[src/rtl/ct_addsub_engine.sv]
// ct_addsub_engine
// Walks the DIMENSION+1 words of two ciphertexts in shared memory, combines
// each pair modulo 2^CIPHERTEXT_WIDTH (add: A+B, subtract: B-A) and writes
// the result to the destination ciphertext. Each element is read, read,
// then written, so in-place destinations are safe.
module ct_addsub_engine #(
    parameter int CIPHERTEXT_WIDTH = 10,
    parameter int DIMENSION        = 2,
    parameter int DATA_WIDTH       = 128,
    parameter int ADDR_WIDTH       = 10
) (
    input  logic                  wb_clk_i,
    input  logic                  wb_rst_ni,

    // Decoded command from the opcode decoder
    input  logic                  cmd_valid,
    output logic                  cmd_ready,
    input  logic                  cmd_op,
    input  logic [ADDR_WIDTH-1:0] cmd_src_a,
    input  logic [ADDR_WIDTH-1:0] cmd_src_b,
    input  logic [ADDR_WIDTH-1:0] cmd_dst,

    // Shared ciphertext memory (read data valid one cycle after mem_rd_en)
    output logic                  mem_rd_en,
    output logic [ADDR_WIDTH-1:0] mem_rd_addr,
    input  logic [DATA_WIDTH-1:0] mem_rd_data,
    output logic                  mem_wr_en,
    output logic [ADDR_WIDTH-1:0] mem_wr_addr,
    output logic [DATA_WIDTH-1:0] mem_wr_data,

    // Status reflected to the host
    output logic                  busy,
    output logic                  done
);

    // Element index must be able to hold DIMENSION; keep at least one bit.
    localparam int IDX_W = (DIMENSION > 0) ? $clog2(DIMENSION + 1) : 1;
    localparam logic [IDX_W-1:0] LAST_IDX = IDX_W'(DIMENSION);

    typedef enum logic [2:0] {
        IDLE,
        RD_A,
        RD_B,
        WR,
        DONE
    } state_t;

    state_t                      state;
    logic [IDX_W-1:0]            idx;
    logic                        op_q;
    logic [ADDR_WIDTH-1:0]       src_a_q;
    logic [ADDR_WIDTH-1:0]       src_b_q;
    logic [ADDR_WIDTH-1:0]       dst_q;
    logic [CIPHERTEXT_WIDTH-1:0] a_reg;

    logic [IDX_W-1:0]            idx_inc;
    logic [ADDR_WIDTH-1:0]       idx_ext;
    logic [ADDR_WIDTH-1:0]       idx_inc_ext;
    logic [CIPHERTEXT_WIDTH-1:0] b_word;
    logic [CIPHERTEXT_WIDTH-1:0] result;

    assign idx_inc     = idx + IDX_W'(1);
    assign idx_ext     = ADDR_WIDTH'(idx);
    assign idx_inc_ext = ADDR_WIDTH'(idx_inc);

    // Operand B is the word returned for the RD_B read, present during WR.
    assign b_word = mem_rd_data[CIPHERTEXT_WIDTH-1:0];

    // Truncation to CIPHERTEXT_WIDTH bits is the modular reduction.
    assign result = op_q ? (b_word - a_reg) : (a_reg + b_word);

    // NOTE: write data is the only output not held in a flop because operand B
    // arrives in the WR cycle itself; gating on mem_wr_en keeps it 0 elsewhere.
    assign mem_wr_data = mem_wr_en ? DATA_WIDTH'(result) : '0;

    // Sequencer: command capture, element walk, and registered status/strobes.
    always_ff @(posedge wb_clk_i or negedge wb_rst_ni) begin
        if (!wb_rst_ni) begin
            state       <= IDLE;
            idx         <= '0;
            op_q        <= 1'b0;
            src_a_q     <= '0;
            src_b_q     <= '0;
            dst_q       <= '0;
            a_reg       <= '0;
            cmd_ready   <= 1'b1;
            busy        <= 1'b0;
            done        <= 1'b0;
            mem_rd_en   <= 1'b0;
            mem_rd_addr <= '0;
            mem_wr_en   <= 1'b0;
            mem_wr_addr <= '0;
        end else begin
            // NOTE: non-blocking assignments so every register samples the
            // pre-edge values, independent of statement order.
            case (state)
                IDLE: begin
                    if (cmd_valid && cmd_ready) begin
                        op_q        <= cmd_op;
                        src_a_q     <= cmd_src_a;
                        src_b_q     <= cmd_src_b;
                        dst_q       <= cmd_dst;
                        idx         <= '0;
                        state       <= RD_A;
                        cmd_ready   <= 1'b0;
                        busy        <= 1'b1;
                        mem_rd_en   <= 1'b1;
                        mem_rd_addr <= cmd_src_a;
                    end
                end

                RD_A: begin
                    state       <= RD_B;
                    mem_rd_addr <= src_b_q + idx_ext;
                end

                RD_B: begin
                    a_reg       <= mem_rd_data[CIPHERTEXT_WIDTH-1:0];
                    state       <= WR;
                    mem_rd_en   <= 1'b0;
                    mem_rd_addr <= '0;
                    mem_wr_en   <= 1'b1;
                    mem_wr_addr <= dst_q + idx_ext;
                end

                WR: begin
                    mem_wr_en   <= 1'b0;
                    mem_wr_addr <= '0;
                    if (idx == LAST_IDX) begin
                        state <= DONE;
                        done  <= 1'b1;
                    end else begin
                        idx         <= idx_inc;
                        state       <= RD_A;
                        mem_rd_en   <= 1'b1;
                        mem_rd_addr <= src_a_q + idx_inc_ext;
                    end
                end

                DONE: begin
                    state     <= IDLE;
                    done      <= 1'b0;
                    busy      <= 1'b0;
                    cmd_ready <= 1'b1;
                end

                default: begin
                    state       <= IDLE;
                    done        <= 1'b0;
                    busy        <= 1'b0;
                    cmd_ready   <= 1'b1;
                    mem_rd_en   <= 1'b0;
                    mem_rd_addr <= '0;
                    mem_wr_en   <= 1'b0;
                    mem_wr_addr <= '0;
                end
            endcase
        end
    end

endmodule
[config.mk]
export PLATFORM = asap7
export DESIGN_NAME = ct_addsub_engine
export DESIGN_NICKNAME = d
export VERILOG_FILES = /design/src/rtl/ct_addsub_engine.sv
export SDC_FILE = /design/constraint.sdc
export NUM_CORES = 1
export LEC_CHECK = 0
export BUFFER_PORTS_ARGS = -buffer_cell BUFx2_ASAP7_75t_R
export CAP_MARGIN = 20
export CELL_PAD_IN_SITES_DETAIL_PLACEMENT = 1
export CELL_PAD_IN_SITES_GLOBAL_PLACEMENT = 1
export CORE_UTILIZATION = 35
export CORNER = BC
export DETAILED_ROUTE_END_ITERATION = 8
export PLACE_DENSITY = 0.89
export SLEW_MARGIN = 20
export SYNTH_ARGS = -nofsm -noshare
export SYNTH_HDL_FRONTEND = slang
export SYNTH_SLANG_ARGS = --single-unit
[constraint.sdc]
# times in ps, capacitances in fF
create_clock -name wb_clk_i -period 400 [get_ports wb_clk_i]
set_input_delay 80 -clock wb_clk_i [delete_from_list [all_inputs] [get_ports wb_clk_i]]
set_output_delay 80 -clock wb_clk_i [all_outputs]
set_load 5 [all_outputs]
# Yosys cells after proc, flatten, opt, wreduce, memory -nomap -nowiden
# Index checks and enable logic that the tools add are counted.
[op_classes] n_addsub=6 mul=0 div_mod_pow=0 order_cmp=0 n_eq_ne=8 n_shift=0 mux=21 bitwise_logic=4 reduce_logical=13
[op_table] op="10-bit 2-to-1 mux" count=4
[op_table] op="10-bit case mux with 4 select lines" count=1
[op_table] op="10-bit by 2-bit adder with 10-bit output" count=3
[op_table] op="10-bit case mux with 2 select lines" count=1
[op_table] op="3-bit case mux with 4 select lines" count=1
[op_table] op="10-bit adder" count=1
[op_table] op="10-bit subtractor" count=1
[op_table] op="3-bit AND reduction" count=3
[op_table] op="3-bit OR reduction" count=3
[op_table] op="1-bit case mux with 2 select lines" count=4
[op_table] op="3-bit by 2-bit equality test with 1-bit output, second input constant" count=2
[op_table] op="3-bit 2-to-1 mux" count=2
[op_table] op="2-bit inequality test, second input constant" count=3
[op_table] op="2-bit AND reduction" count=3
[op_table] op="1-bit 2-to-1 mux" count=4
[op_table] op="2-bit 2-to-1 mux" count=2
[op_table] op="1-bit inverter" count=4
[op_table] op="2-bit case mux with 2 select lines" count=1
[op_table] op="3-bit by 1-bit equality test with 1-bit output, second input constant" count=1
[op_table] op="3-bit equality test, second input constant" count=1
[op_table] op="3-bit logical NOT" count=1
[op_table] op="1-bit case mux with 3 select lines" count=1
[op_table] op="2-bit by 1-bit adder with 2-bit output, second input constant" count=1
[op_table] op="2-bit equality test, second input constant" count=1
[op_table] op="other kinds (3)" count=3
[totals] register_bits=71 latch_bits=0 mem_bits_rw=0 mem_bits_ro=0 mem_count=0

# Longest topological paths before layout
[depth] ltp_word=4 mapped_depth=11 depth_no_buf=10

# Worst setup path before layout
# Ideal clock, no wire load.
[synth_timing] kind="flip-flop to output port" from="register op_q" to="output mem_wr_data[8]" t_arrival_ps=285.6 required_ps=320.0 slack_ps=34.4 path_stages_with_launch=12 path_buffers=2 path_cell_list="DFFASRHQNx1 -> BUFx8 -> BUFx2 -> NAND2x1 -> XNOR2x2 -> FAx1 -> OR3x1 -> AO221x2 -> AND5x1 -> OA211x2 -> OR3x1 -> AOI21x1"
[synth_via] elab_chain_len=2
[synth_rtl] item="start: declaration" line_no="50" source="logic op_q;"
[synth_rtl] item="start signal: assignment" line_no="99" source="op_q <= cmd_op;"
[synth_rtl] item="10-bit 2-to-1 mux" line_no="70" source="assign result = op_q ? (b_word - a_reg) : (a_reg + b_word);"
[synth_rtl] item="10-bit 2-to-1 mux" line_no="74" source="assign mem_wr_data = mem_wr_en ? DATA_WIDTH'(result) : '0;"
[synth_rtl] item="end: declaration" line_no="29" source="output logic [DATA_WIDTH-1:0] mem_wr_data,"
# No other way between the ends.

# Final worst setup path
[layout_timing] from="register a_reg[0]" to="output mem_wr_data[8]"
[layout_via] elab_chain_len=3
[layout_rtl] item="start: declaration" line_no="54" source="logic [CIPHERTEXT_WIDTH-1:0] a_reg;"
[layout_rtl] item="start signal: assignment" line_no="118" source="a_reg <= mem_rd_data[CIPHERTEXT_WIDTH-1:0];"
[layout_rtl] item="10-bit adder or 10-bit subtractor (tied branches)" line_no="70"
[layout_rtl] item="10-bit 2-to-1 mux *" line_no="70"
[layout_rtl] item="10-bit 2-to-1 mux *" line_no="74"
# Mark *: on every way between the ends. The rest lies on a longest branch, timed or not.

==> flow_summary.toml <==
[layout]
final_cell_mix = "TIELOx1 (118), BUFx2 (77), DFFASRHQNx1 (71), TIEHIx1 (71), AO21x1 (65)"
drive_gt1_share_pct = 26.3
fill_cells = 1440
final_common_cell = "TIELOx1"
final_cells = 885
nets = 936
n_antenna_cell = 0
syn2layout_area_growth_pct = 10.2

[pwr]
power.density_nw_per_um2 = 26800
p_leak_nw = 41.7
irDropWorstVdd_mv = 7.19

[synthesis]
synth-seq-cells = 71
synth_warnings = 1
ys_async_sr_fraction_pct = 100
synthCells = 637
yosys.area_share.adder_pct = 1.36
synth.distinct_cells = 51
synthXorXnorAreaFrac_pct = 6.27
netlist_area_um2 = 79.6
ys_seq_area_share_pct = 33.8
avgSynthCellArea_um2 = 0.125
synth-compound-area-share_pct = 20.2
post_synth_and_or_nand_nor_area_fraction_pct = 20.1
synthFlopType = "DFFASRHQNx1"
synth_comb_area_leader = "compound AO/OA/AOI/OAI gates"

[setup_path]
r2r-start = "idx[0]$_DFFE_PN0P_"
reg2reg_depth = 10
r2r_setup_slack_ps = 85
crit_path_max_fanout = 5
crit_path_start = "a_reg[0]$_DFFE_PN0P_"
cp.arrival_ps = 312
end_kind = "output pin"
crit_type = "flip-flop to output pin"
regToRegEndpoint = "mem_rd_addr[9]$_DFFE_PN0P_"
cp.required_ps = 320
start_kind = "flip-flop"

[floorplanning]
start_util_pct = 35.7
rows = 55
die_w_um = 17.1
core-area_um2 = 223
dieArea_um2 = 292
io_pins = 315
dieHeight_um = 17.1

[clocking]
cts_root_buf = "BUFx4"
clkLatencyLatePin_ps = 48
clk_pin_slew_ps = 18
cts_buffers = 9
cts_tree = "built"
cts_buffer_depth = 2
h-tree-depth = 3
cts_sinks = 71

[timing]
max_freq_mhz = 2550
rsz0062_at_grt = "yes"
finClkSkew_ps = 3.42
timing.slew.headroom_pct = 46.4
setup_viol = 0
fin_setup_tns_ps = 0
final_hold_viol_count = 0
final-max-slew-violation-count = 0
period_needed_ps = 392
worst_pin_slew_ps = 171
min_period_over_period_pct = 98.0

[job]
maxCapViolations = 0

[grt]
grt_max_degree = 46
overflow = 0
grt_pass1_wl_mm = 2.57
grtUsageTotal_pct = 6.81
grt_pass1_vias = 5411

[place]
io_buffers = 78
place_hpwl_mm = 1.31
routabilityCongestion = 0.547
dp_cells = 863

[routing]
ant_nets = 0
via_per_inst = 6.29
firstDrtPassIters = 3
drt-m2-wl_um = 563
wl_m4_um = 206
m3_length_um = 767
num_vias = 5563
avgRoutedWirePerCell_um = 1.86
drcViolationCount = 0
drt_wl_total_mm = 1.65
drt_iter0_drc = 181

[hold_path]
min_path_cells = 1
min_from = "mem_rd_addr[3]$_DFFE_PN0P_"
worst_hold_path_type = "flip-flop to flip-flop"
whs_endpoint = "mem_rd_addr[3]$_DFFE_PN0P_"

[status]
status = "completed"
[per-layer routing]
| metal | global-route usage [%] | up-vias | part of all wire [%] |
|---|---|---|---|
| M7 | 0 | - | 0 |
| M6 | 0 | 0 | 0 |
| M5 | 2.84 | 0 | 6.8 |
| M4 | 3.04 | 115 | 12 |
| M3 | 13.3 | 373 | 47 |
| M2 | 14.3 | 2998 | 34 |
| M1 | - | 2077 | - |
[synth_stat cells, drive strengths merged, types with 3 or more instances]
cell	n	area share, %
BUF	153	15
DFFASRHQN	71	34
AO21	67	7.4
NOR2	53	5.8
INV	52	3.1
NAND2	29	3.3
OR3	26	2.9
OAI21	22	3.2
XNOR2	20	4.0
AND3	19	2.1
AO32	19	2.8
AND2	18	2.0
OA21	15	1.9
XOR2	11	2.2
AOI21	10	1.5
OR2	8	0.88
AND4	7	0.92
OR4	5	0.70
FA	4	1.0
OA211	4	0.59
AO221	3	0.57
AO222	3	0.66
[metrics by stage]
stage          instance area (um2)  hold slack (ps)  power (mW)  utilization (%)  setup slack [ps]
6_report                      87.7             39.2        2.35             39.3              7.89
5_1_grt                       87.7             39.3        2.44             39.3             -4.93
4_1_cts                       87.2             39.7        2.34             39.1             0.772
3_5_place_dp                  85.1             39.6        2.14             38.2              21.6
3_3_place_gp                  85.1             39.4        2.11             38.2              23.1
2_1_floorplan                 87.8             38.0        2.01                -              34.4
[critical path, stage by stage (launching register included)]
cell and delay [ps]:
DFFASRHQNx1 44, INVx1 11, NAND2x1 13, XNOR2x2 25
FAx1 24, OR3x1 25, AO221x2 27, AND5x2 19
OA211x2 25, OR3x1 23, AOI21x1 9, BUFx3 19
[where the power goes]
part | internal (mW) | leakage, nW | switching, mW
Combinational | 0.738 | 32.2 | 0.785
Sequential | 0.455 | 8.12 | 0.172
Clock | 0.0905 | 1.42 | 0.105
[area by class of cell]
class	instances	area, um2	area share (%)
multi-input combinational	359	38.3	43.7
clock inverter	5	0.467	0.532
tie	189	8.27	9.43
tap	110	3.21	3.66
clock buffer	11	1.33	1.51
timing repair buffer	88	6.69	7.63
sequential	71	26.9	30.7
inverter	52	2.45	2.79
[worst max path at each step]
stage	end	slack, ps	depth (start not counted)
5_1_grt	mem_wr_data[8]	-5	11
3_3_place_gp	mem_wr_data[8]	23	10
6_report	mem_wr_data[8]	8	11
2_1_floorplan	mem_wr_data[8]	34	11
3_5_place_dp	mem_wr_data[8]	22	10
4_1_cts	mem_wr_data[8]	0.8	11
[what timing repair did]
| action | 4_1_cts | 5_1_grt |
|---|---|---|
| hold buffers | 0 | 0 |
| setup buffers | 3 | 3 |
| setup endpoints to repair | 4 | 4 |
| gates resized for setup | 0 | 3 |
| pin swaps | 1 | 12 |
[cells by family (layout without fill, tap and decap cells)]
logic type,count (synthesis),after routing
buf+inv,205,156
compound gates,150,150
xor+xnor,31,31
fa+ha+maj,6,6
other cells,2,189
flops,71,71
simple gates,172,172
No activity file was read; power rests on OpenSTA's default activity.
